File: src/rtl/shift_pipe_if.sv
// Request/result bus of the two-stage shift pipe.
//   in_*  : issue-side valid/ready request (data, count, op, tag)
//   out_* : writeback-side valid/ready result (data, tag, zero flag)
//   occ   : number of occupied pipe stages
// master drives requests and consumes results; slave is the shift unit.
interface shift_pipe_if #(
  parameter int unsigned TAG_W = 4
);
  logic             in_valid;
  logic             in_ready;
  logic [15:0]      in_data;
  logic [3:0]       in_cnt;
  logic [1:0]       in_op;
  logic [TAG_W-1:0] in_tag;
  logic             out_valid;
  logic             out_ready;
  logic [15:0]      out_data;
  logic [TAG_W-1:0] out_tag;
  logic             out_zero;
  logic [1:0]       occ;

  modport master (
    output in_valid, in_data, in_cnt, in_op, in_tag, out_ready,
    input  in_ready, out_valid, out_data, out_tag, out_zero, occ
  );

  modport slave (
    input  in_valid, in_data, in_cnt, in_op, in_tag, out_ready,
    output in_ready, out_valid, out_data, out_tag, out_zero, occ
  );
endinterface

File: src/rtl/shift_pipe.sv
// Two-stage pipelined 16-bit shift unit.
//   clk   : rising-edge clock
//   rst_n : asynchronous active-low reset
//   flush : synchronous kill of both stages (highest priority)
//   bus   : request/result handshake bus (slave side)
// Stage 1 registers operands; the barrel shifter feeds the stage-2 result
// register. One shift per cycle, 2-cycle latency, full backpressure.
module shift_pipe #(
  parameter int unsigned TAG_W = 4
) (
  input  logic        clk,
  input  logic        rst_n,
  input  logic        flush,
  shift_pipe_if.slave bus
);

  localparam int unsigned DATA_W = 16;
  localparam int unsigned CNT_W  = 4;

  typedef enum logic [1:0] {
    OP_ROL = 2'b00,
    OP_SLL = 2'b01,
    OP_ROR = 2'b10,
    OP_SRL = 2'b11
  } op_e;

  logic              s1_valid_q, s1_valid_d;
  logic [DATA_W-1:0] s1_data_q,  s1_data_d;
  logic [CNT_W-1:0]  s1_cnt_q,   s1_cnt_d;
  op_e               s1_op_q,    s1_op_d;
  logic [TAG_W-1:0]  s1_tag_q,   s1_tag_d;

  logic              s2_valid_q, s2_valid_d;
  logic [DATA_W-1:0] s2_data_q,  s2_data_d;
  logic [TAG_W-1:0]  s2_tag_q,   s2_tag_d;
  logic              s2_zero_q,  s2_zero_d;

  logic              s2_take, s1_move, in_fire, out_fire;
  logic [2*DATA_W-1:0] dbl, rol_w, ror_w;
  logic [DATA_W-1:0] shift_res;

  // Handshake / stage-advance terms
  assign s2_take  = !s2_valid_q || bus.out_ready;
  assign s1_move  = s1_valid_q && s2_take;
  assign in_fire  = bus.in_valid && bus.in_ready;
  assign out_fire = s2_valid_q && bus.out_ready;

  assign bus.in_ready  = !s1_valid_q || s2_take;
  assign bus.out_valid = s2_valid_q;
  assign bus.out_data  = s2_data_q;
  assign bus.out_tag   = s2_tag_q;
  assign bus.out_zero  = s2_zero_q;
  assign bus.occ       = {1'b0, s1_valid_q} + {1'b0, s2_valid_q};

  // Barrel shifter: rotates taken from a doubled word so count 0 passes through
  always_comb begin
    dbl   = {s1_data_q, s1_data_q};
    rol_w = dbl << s1_cnt_q;
    ror_w = dbl >> s1_cnt_q;
    case (s1_op_q)
      OP_ROL:  shift_res = rol_w[2*DATA_W-1:DATA_W];
      OP_SLL:  shift_res = s1_data_q << s1_cnt_q;
      OP_ROR:  shift_res = ror_w[DATA_W-1:0];
      default: shift_res = s1_data_q >> s1_cnt_q;
    endcase
  end

  // Next-state for both stages; flush overrides the valid bits only
  always_comb begin
    s1_valid_d = s1_valid_q;
    s1_data_d  = s1_data_q;
    s1_cnt_d   = s1_cnt_q;
    s1_op_d    = s1_op_q;
    s1_tag_d   = s1_tag_q;
    s2_valid_d = s2_valid_q;
    s2_data_d  = s2_data_q;
    s2_tag_d   = s2_tag_q;
    s2_zero_d  = s2_zero_q;

    if (in_fire) begin
      s1_valid_d = 1'b1;
      s1_data_d  = bus.in_data;
      s1_cnt_d   = bus.in_cnt;
      s1_op_d    = op_e'(bus.in_op);
      s1_tag_d   = bus.in_tag;
    end else if (s1_move) begin
      s1_valid_d = 1'b0;
    end

    if (s1_move) begin
      s2_valid_d = 1'b1;
      s2_data_d  = shift_res;
      s2_tag_d   = s1_tag_q;
      s2_zero_d  = (shift_res == '0);
    end else if (out_fire) begin
      s2_valid_d = 1'b0;
    end

    if (flush) begin
      s1_valid_d = 1'b0;
      s2_valid_d = 1'b0;
    end
  end

  // Pipeline registers
  always_ff @(posedge clk or negedge rst_n) begin
    if (!rst_n) begin
      s1_valid_q <= 1'b0;
      s1_data_q  <= '0;
      s1_cnt_q   <= '0;
      s1_op_q    <= OP_ROL;
      s1_tag_q   <= '0;
      s2_valid_q <= 1'b0;
      s2_data_q  <= '0;
      s2_tag_q   <= '0;
      s2_zero_q  <= 1'b0;
    end else begin
      s1_valid_q <= s1_valid_d;
      s1_data_q  <= s1_data_d;
      s1_cnt_q   <= s1_cnt_d;
      s1_op_q    <= s1_op_d;
      s1_tag_q   <= s1_tag_d;
      s2_valid_q <= s2_valid_d;
      s2_data_q  <= s2_data_d;
      s2_tag_q   <= s2_tag_d;
      s2_zero_q  <= s2_zero_d;
    end
  end

endmodule

File: src/flat_wrapper.sv
// flat-port wrapper written by rule: the top's interface ports become plain ports
module shift_pipe_flat 
#(
  parameter int unsigned TAG_W = 4
)
  (clk, rst_n, flush, bus_in_valid, bus_in_data, bus_in_cnt, bus_in_op, bus_in_tag, bus_out_ready, bus_in_ready, bus_out_valid, bus_out_data, bus_out_tag, bus_out_zero, bus_occ);
  shift_pipe_if #(.TAG_W(TAG_W)) bus_i ();
  input  logic clk;
  input  logic rst_n;
  input  logic flush;
  input wire logic [$bits(bus_i.in_valid)-1:0] bus_in_valid;
  input wire logic [$bits(bus_i.in_data)-1:0] bus_in_data;
  input wire logic [$bits(bus_i.in_cnt)-1:0] bus_in_cnt;
  input wire logic [$bits(bus_i.in_op)-1:0] bus_in_op;
  input wire logic [$bits(bus_i.in_tag)-1:0] bus_in_tag;
  input wire logic [$bits(bus_i.out_ready)-1:0] bus_out_ready;
  output wire logic [$bits(bus_i.in_ready)-1:0] bus_in_ready;
  output wire logic [$bits(bus_i.out_valid)-1:0] bus_out_valid;
  output wire logic [$bits(bus_i.out_data)-1:0] bus_out_data;
  output wire logic [$bits(bus_i.out_tag)-1:0] bus_out_tag;
  output wire logic [$bits(bus_i.out_zero)-1:0] bus_out_zero;
  output wire logic [$bits(bus_i.occ)-1:0] bus_occ;
  assign bus_i.in_valid = bus_in_valid;
  assign bus_i.in_data = bus_in_data;
  assign bus_i.in_cnt = bus_in_cnt;
  assign bus_i.in_op = bus_in_op;
  assign bus_i.in_tag = bus_in_tag;
  assign bus_i.out_ready = bus_out_ready;
  assign bus_in_ready = bus_i.in_ready;
  assign bus_out_valid = bus_i.out_valid;
  assign bus_out_data = bus_i.out_data;
  assign bus_out_tag = bus_i.out_tag;
  assign bus_out_zero = bus_i.out_zero;
  assign bus_occ = bus_i.occ;
  shift_pipe #(.TAG_W(TAG_W)) u_core (.clk(clk), .rst_n(rst_n), .flush(flush), .bus(bus_i));
endmodule
File: config.mk
export PLATFORM = asap7
export DESIGN_NAME = shift_pipe_flat
export DESIGN_NICKNAME = d
export VERILOG_FILES = /design/src/rtl/shift_pipe_if.sv /design/src/rtl/shift_pipe.sv /design/src/flat_wrapper.sv
export SDC_FILE = /design/constraint.sdc
export NUM_CORES = 1
export LEC_CHECK = 0
export BUFFER_PORTS_ARGS = -buffer_cell BUFx2_ASAP7_75t_R
export CELL_PAD_IN_SITES_DETAIL_PLACEMENT = 1
export CELL_PAD_IN_SITES_GLOBAL_PLACEMENT = 1
export CORE_MARGIN = 2
export CORE_UTILIZATION = 36
export CORNER = BC
export DETAILED_ROUTE_END_ITERATION = 10
export HOLD_SLACK_MARGIN = 2.0
export PLACE_DENSITY_LB_ADDON = 0.15
export SETUP_SLACK_MARGIN = 40.0
export SLEW_MARGIN = 20
export SYNTH_ARGS = -nofsm -noshare
export SYNTH_HDL_FRONTEND = slang
export SYNTH_SLANG_ARGS = --single-unit
export TNS_END_PERCENT = 10
File: constraint.sdc
# times in ps, capacitances in fF
create_clock -name clk -period 280 [get_ports clk]
set_input_delay 42 -clock clk [delete_from_list [all_inputs] [get_ports clk]]
set_output_delay 42 -clock clk [all_outputs]
set_load 1 [all_outputs]
File: asap7_excerpts/config.mk
# From asap7/config.mk (excerpt)
# The design's config.mk overrides what is set with ?=.
export DONT_USE_CELLS          = *x1p*_ASAP7* *xp*_ASAP7*
export DONT_USE_CELLS          += SDF* ICG*
export MIN_ROUTING_LAYER       ?= M2
export MIN_CLK_ROUTING_LAYER   ?= M4
export MAX_ROUTING_LAYER       ?= M7
File: asap7_excerpts/tech.lef
# From asap7/lef/asap7_tech_1x_201209.lef (excerpt)
LAYER M1
  TYPE ROUTING ;
  DIRECTION VERTICAL ;
  PITCH 0.036 ;
  WIDTH 0.018 ;
END M1
LAYER M2
  TYPE ROUTING ;
  DIRECTION HORIZONTAL ;
  WIDTH 0.018 ;
  PITCH 0.045 0.036 ;
END M2
LAYER M3
  TYPE ROUTING ;
  DIRECTION VERTICAL ;
  PITCH 0.036 ;
  WIDTH 0.018 ;
END M3
LAYER M4
  TYPE ROUTING ;
  DIRECTION HORIZONTAL ;
  PITCH 0.048 ;
  WIDTH 0.024 ;
END M4
LAYER M5
  TYPE ROUTING ;
  DIRECTION VERTICAL ;
  PITCH 0.048 ;
  WIDTH 0.024 ;
END M5
LAYER M6
  TYPE ROUTING ;
  DIRECTION HORIZONTAL ;
  PITCH 0.064 ;
  WIDTH 0.032 ;
END M6
LAYER M7
  TYPE ROUTING ;
  DIRECTION VERTICAL ;
  PITCH 0.064 ;
  WIDTH 0.032 ;
  TYPE ROUTING ;
  DIRECTION VERTICAL ;
END M7
# From asap7/lef/asap7sc7p5t_28_R_1x_220121a.lef (excerpt)
SITE asap7sc7p5t
  CLASS CORE ;
  SIZE 0.054 BY 0.270 ;
END asap7sc7p5t
File: asap7_excerpts/setRC.tcl
# From asap7/setRC.tcl (excerpt)
# kohm/um and fF/um, for estimates until the routed wires are extracted.
set_layer_rc -layer M2 -resistance 4.62311E-02 -capacitance 1.84542E-01
set_layer_rc -layer M3 -resistance 3.63251E-02 -capacitance 1.53955E-01
set_layer_rc -layer M4 -resistance 2.03083E-02 -capacitance 1.89434E-01
set_layer_rc -layer M5 -resistance 1.93005E-02 -capacitance 1.71593E-01
set_layer_rc -layer M6 -resistance 1.18619E-02 -capacitance 1.76146E-01
set_layer_rc -layer M7 -resistance 1.25311E-02 -capacitance 1.47030E-01
set_wire_rc -signal -resistance 3.23151E-02 -capacitance 1.73323E-01
set_wire_rc -clock -resistance 5.13971E-02 -capacitance 1.44549E-01
File: asap7_excerpts/cells.lib
/* Excerpt of the cell library that the flow read, with its values unchanged. Cells: for some kinds
   of gate, the type with the most total area after synthesis of run 1. Some cells of the worst
   setup path after layout of run 1 are included. Some of that path's arcs have their delay table,
   in full. Where several tables fit an arc's edges, the slowest sets its delay; tables that set no
   delay on this path are left out. Units and nominal conditions, the same in each file, are given
   once. Everything else is left out. */
/* asap7/lib/NLDM/asap7sc7p5t_AO_RVT_FF_nldm_211120.lib.gz */
library (asap7sc7p5t_AO_RVT_FF_nldm_211120) {
  delay_model : table_lookup;
  capacitive_load_unit (1,ff);
  leakage_power_unit : "1pW";
  time_unit : "1ps";
  voltage_unit : "1V";
  nom_temperature : 0;
  nom_voltage : 0.77;
  operating_conditions (PVT_0P77V_0C) {
    process : 1;
    temperature : 0;
    voltage : 0.77;
  }
  lu_table_template (delay_template_7x7_x1) {
    variable_1 : input_net_transition;
    variable_2 : total_output_net_capacitance;
  }
  cell (AO21x1_ASAP7_75t_R) {
    area : 0.08748;
    leakage_power () {
      value : 82.0151;
    }
    pin (Y) {
      direction : output;
      function : "(A1 * A2) + (B)";
    }
    pin (A1) {
      direction : input;
      capacitance : 0.620008;
    }
    pin (A2) {
      direction : input;
      capacitance : 0.634173;
    }
    pin (B) {
      direction : input;
      capacitance : 0.634463;
    }
  }
  cell (AO22x2_ASAP7_75t_R) {
    area : 0.1458;
    pin (Y) {
      direction : output;
      function : "(A1 * A2) + (B1 * B2)";
      timing () {
        related_pin : "A1";
        timing_sense : positive_unate;
        timing_type : combinational;
        when : "(A2 * !B1 * !B2)";
        cell_rise (delay_template_7x7_x1) {
          index_1 ("5, 10, 20, 40, 80, 160, 320");
          index_2 ("1.44, 2.88, 5.76, 11.52, 23.04, 46.08, 92.16");
          values ( \
            "16.6856, 19.2457, 23.6312, 31.6033, 46.9653, 77.425, 138.201", \
            "17.6524, 20.2092, 24.6032, 32.5776, 47.9398, 78.4013, 139.181", \
            "19.551, 22.1056, 26.4893, 34.4674, 49.8372, 80.2916, 141.071", \
            "22.5285, 25.1267, 29.533, 37.5731, 52.9617, 83.425, 144.197", \
            "26.8793, 29.5513, 34.0654, 42.1378, 57.5653, 88.0802, 148.867", \
            "32.4148, 35.2547, 39.8249, 48.0404, 63.4051, 93.9628, 154.792", \
            "39.176, 42.3665, 47.2956, 55.6214, 71.1812, 101.664, 162.506" \
          );
        }
      }
    }
    pin (A1) {
      direction : input;
      capacitance : 0.572704;
    }
    pin (A2) {
      direction : input;
      capacitance : 0.622443;
    }
    pin (B1) {
      direction : input;
      capacitance : 0.609381;
    }
    pin (B2) {
      direction : input;
      capacitance : 0.648766;
    }
  }
}
/* asap7/lib/NLDM/asap7sc7p5t_OA_RVT_FF_nldm_211120.lib.gz */
library (asap7sc7p5t_OA_RVT_FF_nldm_211120) {
  cell (OA21x2_ASAP7_75t_R) {
    area : 0.10206;
    leakage_power () {
      value : 118.393;
    }
    pin (Y) {
      direction : output;
      function : "(A1 * B) + (A2 * B)";
    }
    pin (A1) {
      direction : input;
      capacitance : 0.618357;
    }
    pin (A2) {
      direction : input;
      capacitance : 0.64849;
    }
    pin (B) {
      direction : input;
      capacitance : 0.636321;
    }
  }
}
/* asap7/lib/NLDM/asap7sc7p5t_SIMPLE_RVT_FF_nldm_211120.lib.gz */
library (asap7sc7p5t_SIMPLE_RVT_FF_nldm_250407) {
  lu_table_template (delay_template_7x7) {
    variable_1 : input_net_transition;
    variable_2 : total_output_net_capacitance;
  }
  cell (AND5x1_ASAP7_75t_R) {
    area : 0.11664;
    pin (Y) {
      direction : output;
      function : "(A * B * C * D * E)";
      timing () {
        related_pin : "E";
        timing_sense : positive_unate;
        timing_type : combinational;
        cell_rise (delay_template_7x7) {
          index_1 ("5, 10, 20, 40, 80, 160, 320");
          index_2 ("5.76, 11.52, 23.04, 46.08, 92.16, 184.32, 368.64");
          values ( \
            "43.2578, 59.1709, 89.6439, 150.047, 270.696, 511.982, 994.54", \
            "43.8972, 59.8088, 90.289, 150.695, 271.353, 512.637, 995.199", \
            "44.9093, 60.8201, 91.3055, 151.713, 272.375, 513.65, 996.222", \
            "46.409, 62.3741, 92.8587, 153.265, 273.958, 515.273, 997.767", \
            "48.3382, 64.4848, 95.0437, 155.468, 276.129, 517.412, 999.794", \
            "50.8556, 67.048, 97.7565, 158.387, 279.02, 520.261, 1002.79", \
            "53.7411, 70.4502, 101.435, 162.136, 283.054, 524.286, 1006.66" \
          );
        }
      }
    }
    pin (A) {
      direction : input;
      capacitance : 0.565781;
    }
    pin (B) {
      direction : input;
      capacitance : 0.521039;
    }
    pin (C) {
      direction : input;
      capacitance : 0.519626;
    }
    pin (D) {
      direction : input;
      capacitance : 0.519304;
    }
    pin (E) {
      direction : input;
      capacitance : 0.560405;
    }
  }
  cell (NOR2x1_ASAP7_75t_R) {
    area : 0.08748;
    cell_leakage_power : 45.8729;
    leakage_power () {
      value : 45.8729;
    }
    pin (Y) {
      direction : output;
      function : "(!A * !B)";
    }
    pin (A) {
      direction : input;
      capacitance : 1.08944;
    }
    pin (B) {
      direction : input;
      capacitance : 1.10419;
    }
  }
}
/* asap7/lib/NLDM/asap7sc7p5t_SEQ_RVT_FF_nldm_220123.lib */
library (asap7sc7p5t_SEQ_RVT_FF_nldm_220123) {
  lu_table_template (delay_template_7x7) {
    variable_1 : input_net_transition;
    variable_2 : total_output_net_capacitance;
  }
  cell (DFFASRHQNx1_ASAP7_75t_R) {
    area : 0.37908;
    leakage_power () {
      value : 190.671;
    }
    pin (QN) {
      direction : output;
      function : "IQN";
      timing () {
        related_pin : "CLK";
        timing_sense : non_unate;
        timing_type : rising_edge;
        cell_fall (delay_template_7x7) {
          index_1 ("5, 10, 20, 40, 80, 160, 320");
          index_2 ("0.72, 1.44, 2.88, 5.76, 11.52, 23.04, 46.08");
          values ( \
            "36.5224, 40.4407, 46.7566, 56.3899, 71.9257, 99.6584, 153.253", \
            "38.0546, 41.9779, 48.2945, 57.9249, 73.4601, 101.169, 154.744", \
            "40.8568, 44.7739, 51.0991, 60.73, 76.2625, 103.966, 157.508", \
            "45.0069, 48.9207, 55.2367, 64.8754, 80.4174, 108.155, 161.747", \
            "50.5199, 54.4289, 60.7485, 70.3828, 85.9414, 113.695, 167.257", \
            "57.7569, 61.6462, 67.9493, 77.5765, 93.1119, 120.851, 174.49", \
            "66.8251, 70.6945, 76.9778, 86.5942, 102.135, 129.85, 183.41" \
          );
        }
      }
    }
    pin (CLK) {
      direction : input;
      capacitance : 0.503152;
    }
    pin (D) {
      direction : input;
      capacitance : 0.623429;
    }
    pin (RESETN) {
      direction : input;
      capacitance : 0.802909;
    }
    pin (SETN) {
      direction : input;
      capacitance : 1.16446;
    }
    ff (IQN,IQNN) {
      clear : "!SETN";
      clocked_on : "CLK";
      next_state : "!D";
      preset : "!RESETN";
    }
  }
}
**Use of the excerpt's cells after synthesis of run 1**

Instances and area:

| cell | number | total area (um^2) |
|---|---|---|
| DFFASRHQNx1 | 49 | 18.575 |
| AO21x1 | 72 | 6.299 |
| NOR2x1 | 40 | 3.499 |
| OA21x2 | 28 | 2.858 |
| AO22x2 | 1 | 0.146 |
| AND5x1 | 1 | 0.117 |
| types not in the excerpt (34) | 323 | 32.513 |
| total | 514 | 64.006 |

**Worst setup path after layout of run 1, arc by arc**

Loads are pin plus wire capacitance. Wire resistance can move a delay away from a plain table lookup.

- Path type: reg-to-reg
- Clock arrival at the launching flip-flop: 46.5 ps

Arcs:

| cell | pins | edge in and out | wire delay to the input (ps) | input transition (ps) | fanout | load (fF) | cell delay (ps) | arrival at the output (ps) |
|---|---|---|---|---|---|---|---|---|
| DFFASRHQNx1 | CLK to QN | rise to fall | 0.0 | 24.6 | 4 | 5.26 | 59.8 | 106.3 |
| BUFx6f | A to Y | fall to fall | 0.4 | 39.9 | 6 | 8.04 | 23.3 | 130.0 |
| NOR2x1 | A to Y | fall to rise | 0.9 | 12.3 | 2 | 2.92 | 14.4 | 145.4 |
| BUFx6f | A to Y | rise to rise | 0.2 | 20.9 | 11 | 8.13 | 17.0 | 162.5 |
| AO22x2 | A1 to Y | rise to rise | 3.7 | 17.0 | 2 | 1.76 | 19.5 | 185.7 |
| OR3x1 | B to Y | rise to rise | 0.2 | 10.3 | 1 | 0.73 | 12.0 | 197.9 |
| AND4x1 | B to Y | rise to rise | 0.1 | 7.0 | 2 | 1.95 | 25.2 | 223.2 |
| AND4x1 | A to Y | rise to rise | 0.3 | 18.0 | 1 | 0.63 | 21.9 | 245.3 |
| AND5x1 | E to Y | rise to rise | 0.0 | 9.7 | 1 | 0.58 | 29.5 | 274.9 |
| AO32x1 | A3 to Y | rise to rise | 0.0 | 11.4 | 1 | 0.68 | 17.9 | 292.8 |

- Arrival time: 292.8 ps
- Required time: 312.1 ps
- Slack: 19.2 ps

==> results.cfg, run 1 <==
[run_status]
status = finished clean

[cells_and_area]
diodes = 0
synthToLayoutAreaGrowth_pct = 16.8
drive_above_1_share = 0.365
nets = 659

[logic_synthesis]
ys_seq_area_frac = 0.290
synth_top_area_cell = DFFASRHQNx1
synth_area_leaders = DFFASRHQNx1, AO21x1, AO22x1
synthCells = 514
ys_ff_latch = 49
synth.cell_area_um2 = 64.0
syn_avg_cell_area_um2 = 0.125
netlist_top_cells_count = AO21x1, DFFASRHQNx1, NOR2x1
synth-main-ff-cell = DFFASRHQNx1
synthArstFlopShare = 1.00
synth.most_common_cell = AO21x1
yosysWarnings = 1
ys_types = 40
yosysTopAreaCellShare = 0.290

[worst_setup_path]
reg2reg_to = u_core.bus.out_zero
ff2ff_setup_slack_ps = 19
rr_startpoint = u_core.s1_cnt_q[0]
arrival_ps = 293
endpoint = u_core.bus.out_zero
critPathLaunchType = flop
worstRegToRegCells = 9
crit_type = reg -> reg
end_kind = flop
cp_max_fo = 11
cp-startpoint = u_core.s1_cnt_q[0]
required_ps = 312

[power]
p_sw_frac = 0.414
p_int_uw = 591
p_per_area_nw_per_um2 = 13500
power_switching_uw = 417
power_frac_comb = 0.558
ir_drop_uv = 3120
power_frac_seq = 0.303
p_leak_uw = 0.0388
pwr-share-clk = 0.139

[sta]
setup_viol = 0
hold_viol = 0
grt_setup_unrepaired = true
finalWorstSetupSlack_ps = 19.2
relSlewSlack = 0.460
hold-worst-slack_ps = 4.86
fmax_mhz = 3830
final.period_utilization = 0.931
final.setup.tns_ps = 0
finalMaxSlewViolations = 0
skew_ps = 4.08
post-route-min-period_ps = 261
worst_slew_pin_slew_ps = 173

[global_routing]
grt_start_max_net_pins = 50
grt_use_m4 = 0.0245
gr-total-overflow = 0
grt_use_m2 = 0.160
grt_busiest_layer = M2
grt_pass1_vias = 5010
grt_pass1_wl_um = 2770
grt_use_total = 0.0719
m3_usage = 0.149

[place]
port_buffers = 55
dp_hpwl_um = 1440
preCtsSetupSlack_ps = 10.6
gp_congestion = 0.609

[clocking]
clkLatencyLatePin_ps = 47
cts_tree = built
path_clk_slew_ps = 25
cts_sinks = 49
cts-buffers-inserted = 5
cts_max_level = 2
cts_root_buf = BUFx4
cts_buffer_depth = 2

[floorplan]
start_util = 0.373
die_w_um = 17.3
ioPinCount = 56
core-area_um2 = 171
fp-row-count = 48
fp.dieH_um = 17.3
die_area_um2 = 300

[route]
routed_wl_um = 1830
avgRoutedWirePerCell_um = 2.52
drt_iter0_drc = 109
route.vias.total = 5391
vias_per_cell = 7.45
dr.pass1.iters = 4
drc = 0
postRouteAntennaNets = 0

[hold_path]
hold_path.class = in -> reg

[run]
cap_violations = 0
[flip-flops by register name, indices dropped and copies added (netlist names)]
signal / count
u_core.s1_op_q: 2
u_core.s1_data_q: 16
u_core.s1_valid_q: 1
u_core.s1_tag_q: 4
u_core.s1_cnt_q: 4
u_core.bus.out_data: 16
u_core.bus.out_tag: 4
u_core.bus.out_zero: 1
u_core.bus.out_valid: 1
[final cells by class]
type,instances,area (um^2)
fillers,1164,96.7
multi-input cells,385,40.3
flip-flops and latches,49,18.6
repair buffers,102,8.62
well taps,96,2.80
tie cells,49,2.14
inverters,36,1.66
clock buffers,5,0.510
clock inverters,2,0.190
[cell usage in the layout, fill, tap and decap left out, drive strengths merged, types with 11 or more instances in the layout]
cell and instances:
AND2 32, AO21 73, AO22 35, AOI21 11
BUF 107, DFFASRHQN 49, INV 38, NAND2 28
NOR2 40, OA21 28, OA211 24, OAI21 11
OR3 30, TIEHI 49
[kinds of logic (layout without fill, tap and decap cells)]
logic type | Yosys count | after routing | share of synthesized area
AO/OA/AOI/OAI | 220 | 220 | 0.392
AND/OR/NAND/NOR | 164 | 164 | 0.229
buffers and inverters | 79 | 145 | 0.0854
flip-flops | 49 | 49 | 0.290
other | 1 | 49 | 0.000683
XOR/XNOR | 1 | 1 | 0.00251
[critical path, cell delays in order (launching register included)]
cell	delay, ps
DFFASRHQNx1	60
BUFx6f	23
NOR2x1	14
BUFx6f	17
AO22x2	20
OR3x1	12
AND4x1	25
AND4x1	22
AND5x1	30
AO32x1	18
[repair_timing]
| item | in CTS | in global routing |
|---|---|---|
| cloned | 2 | 1 |
| endpoints found under the hold margin | 1 | 1 |
| hold buffers | 1 | 1 |
| pin swaps | 13 | 1 |
| setup buffers | 17 | 0 |
| resized for setup | 24 | 3 |
| setup endpoints to repair | 9 | 10 |
[power groups by stage]
stage                     logic [uW]  registers (uW)  clock network [uW]
final                            562             305                 140
after CTS                        559             305                 144
after detailed placement         531             314                   0
after global placement           528             313                   0
after global routing             587             308                 151
after floorplan                  442             304                   0
[worst min path at each step]
stage | start | cells past startpoint | to | slack [ps]
after floorplan | rst_n | 0 | u_core.bus.out_data[0] | 25
after global placement | u_core.bus.out_data[7] | 1 | u_core.bus.out_data[7] | 38
after detailed placement | u_core.bus.out_data[7] | 1 | u_core.bus.out_data[7] | 39
after CTS | bus_in_data[4] | 2 | u_core.s1_data_q[4] | 4
after global routing | bus_in_data[1] | 2 | u_core.s1_data_q[1] | 2
final | bus_in_data[4] | 2 | u_core.s1_data_q[4] | 5
[stage by stage]
| stage | utilization | power [uW] | instance area, um^2 | instances |
|---|---|---|---|---|
| floorplan | - | 746 | 66.3 | 562 |
| global placement | 0.417 | 841 | 71.5 | 695 |
| detailed placement | 0.417 | 845 | 71.5 | 695 |
| CTS | 0.435 | 1010 | 74.6 | 722 |
| global route | 0.436 | 1050 | 74.8 | 724 |
| finish | 0.436 | 1010 | 74.8 | 724 |
[metal layers]
layer  share of wire  wire, um  up-vias
M7                 0         0        -
M6                 0         0        0
M5             0.020        36        0
M4             0.082       149       30
M3              0.51       926      285
M2              0.39       716     3036
M1                 -         -     2040
(Power assumes the default switching activity.)
==> run 2, diff against run 1 <==
clock period = 250 ps   (was 280 ps; I/O delays follow)
==> results.cfg, run 2 (synthesis gave the netlist of run 1 again) <==
[sta]
worst_slew_pin_slew_ps = 93.5
post-route-min-period_ps = 266
fmax_mhz = 3760
hold-worst-slack_ps = 2.18
skew_ps = 4.42
finalWorstSetupSlack_ps = -15.7
final.period_utilization = 1.06
grt_setup_unrepaired = true
relSlewSlack = 0.708
finalMaxSlewViolations = 0
setup_viol = 6
hold_viol = 0

[global_routing]
grt_pass1_wl_um = 2880
gr-total-overflow = 0
grt_start_max_net_pins = 29
grt_use_total = 0.0741
grt_pass1_vias = 5169

[worst_setup_path]
critPathLaunchType = flop
cpMostUsedCell = OA211x2
required_ps = 282
cpMaxStageDelayCell = DFFASRHQNx1
cpPeakStageDelay_ps = 53
end_kind = flop
arrival_ps = 297
path_cells = BUFx3 > NAND2x1 > OA211x2 > AO21x1 > AO32x2 > OAI21x1 > OA211x2 > AND4x1 > AO32x1
crit_type = reg -> reg
cp_max_fo = 11

[power]
power_frac_comb = 0.588
ir_drop_uv = 3730
pwr-share-clk = 0.130
p_per_area_nw_per_um2 = 14900
power_switching_uw = 479
p_int_uw = 713
p_total_uw = 1190
p_sw_frac = 0.402
p_leak_uw = 0.0428
power_frac_seq = 0.282

[run]
cap_violations = 0

[cells_and_area]
drive_above_1_share = 0.440
nets = 717
final_common_cell = BUFx2
synthToLayoutAreaGrowth_pct = 25.2
diodes = 0
layout_common_cells = BUFx2, BUFx3, AO21x1

[clocking]
cts_tree = built
cts_sinks = 49
cts_root_buf = BUFx4
clkLatencyLatePin_ps = 47
path_clk_slew_ps = 25
cts_buffer_depth = 2
cts_max_level = 2
cts-buffers-inserted = 5

[floorplan]
core-area_um2 = 171
start_util = 0.373
fp.dieH_um = 17.3
die_area_um2 = 300
die_w_um = 17.3
fp-row-count = 48
ioPinCount = 56

[place]
dp_hpwl_um = 1500
gp_congestion = 0.620
port_buffers = 55

[route]
drc = 0
wl_m4_um = 153
vias_per_cell = 7.21
wl_m2_um = 739
routed_wl_um = 1880
drt_iter0_drc = 79
dr.pass1.iters = 4
postRouteAntennaNets = 0
route.m3.wl_um = 952
route.vias.total = 5638
avgRoutedWirePerCell_um = 2.41

[run_status]
violations = setup timing
status = finished with violations

[hold_path]
hold_path.class = in -> async
[run 2: path summary, 6_finish.rpt]
path                                         from                      to  slack [ps]  cells after the start
hold / removal                              rst_n       u_core.s1_valid_q           2                      1
min in group clk                   bus_in_data[8]     u_core.s1_data_q[8]           4                      2
setup reg to reg               u_core.s1_cnt_q[0]     u_core.bus.out_zero         -16                      9
max in group asynchronous                   rst_n     u_core.s1_data_q[8]         185                      2
setup / recovery               u_core.s1_cnt_q[0]     u_core.bus.out_zero         -16                      9
hold reg to reg            u_core.bus.out_data[7]  u_core.bus.out_data[7]          38                      1
[run 2: critical path: cells and delay by family, from the launching register on]
family / cells / cell delay [ps]
and+or+nand+nor: 2 / 33
AOI/OAI and AO/OA: 6 / 134
DFF: 1 / 53
buffers and inverters: 1 / 25
[run 2: what timing repair did]
| item | CTS | global route |
|---|---|---|
| gates cloned | 3 | 1 |
| pin swaps | 24 | 9 |
| setup buffers | 8 | 0 |
| gates resized for setup | 39 | 3 |
| setup endpoints to repair | 17 | 17 |
| hold buffers | 27 | 0 |
| endpoints found under the hold margin | 26 | 0 |
[run 2: through the flow]
stage / TNS [ps] / utilization / cells / cell area [um^2] / worst slack [ps]
after global routing: -73.6 / 0.468 / 782 / 80.2 / -17.4
final: -47.9 / 0.468 / 782 / 80.2 / -15.7
after floorplan: 0 / - / 562 / 66.3 / 6.10
after CTS: -25.4 / 0.467 / 781 / 80.0 / -11.1
after detailed placement: -36.5 / 0.440 / 736 / 75.4 / -11.9
after global placement: -27.0 / 0.440 / 736 / 75.4 / -10.2
[run 2: power by group through the flow]
stage               Combinational [uW]  Clock (uW)  Sequential [uW]
detailed placement                 656           0              345
finish                             701         155              336
floorplan                          495           0              340
global placement                   652           0              344
CTS                                698         159              337
global route                       729         167              340
[run 2: layout make-up]
| cell class | instances | area [um^2] |
|---|---|---|
| Multi-Input combinational cell | 385 | 40.4 |
| Fill cell | 1220 | 91.3 |
| Inverter | 36 | 1.66 |
| Tap cell | 96 | 2.80 |
| Timing Repair Buffer | 160 | 13.9 |
| Clock inverter | 2 | 0.175 |
| Sequential cell | 49 | 18.6 |
| Tie cell | 49 | 2.14 |
| Clock buffer | 5 | 0.510 |
[run 2: metal layers]
metal,vias up,track usage,part of all wire
M4,28,0.0226,0.081
M7,-,0,0
M1,2156,-,-
M3,287,0.154,0.51
M6,0,0,0
M2,3167,0.167,0.39
M5,0,0.0143,0.019
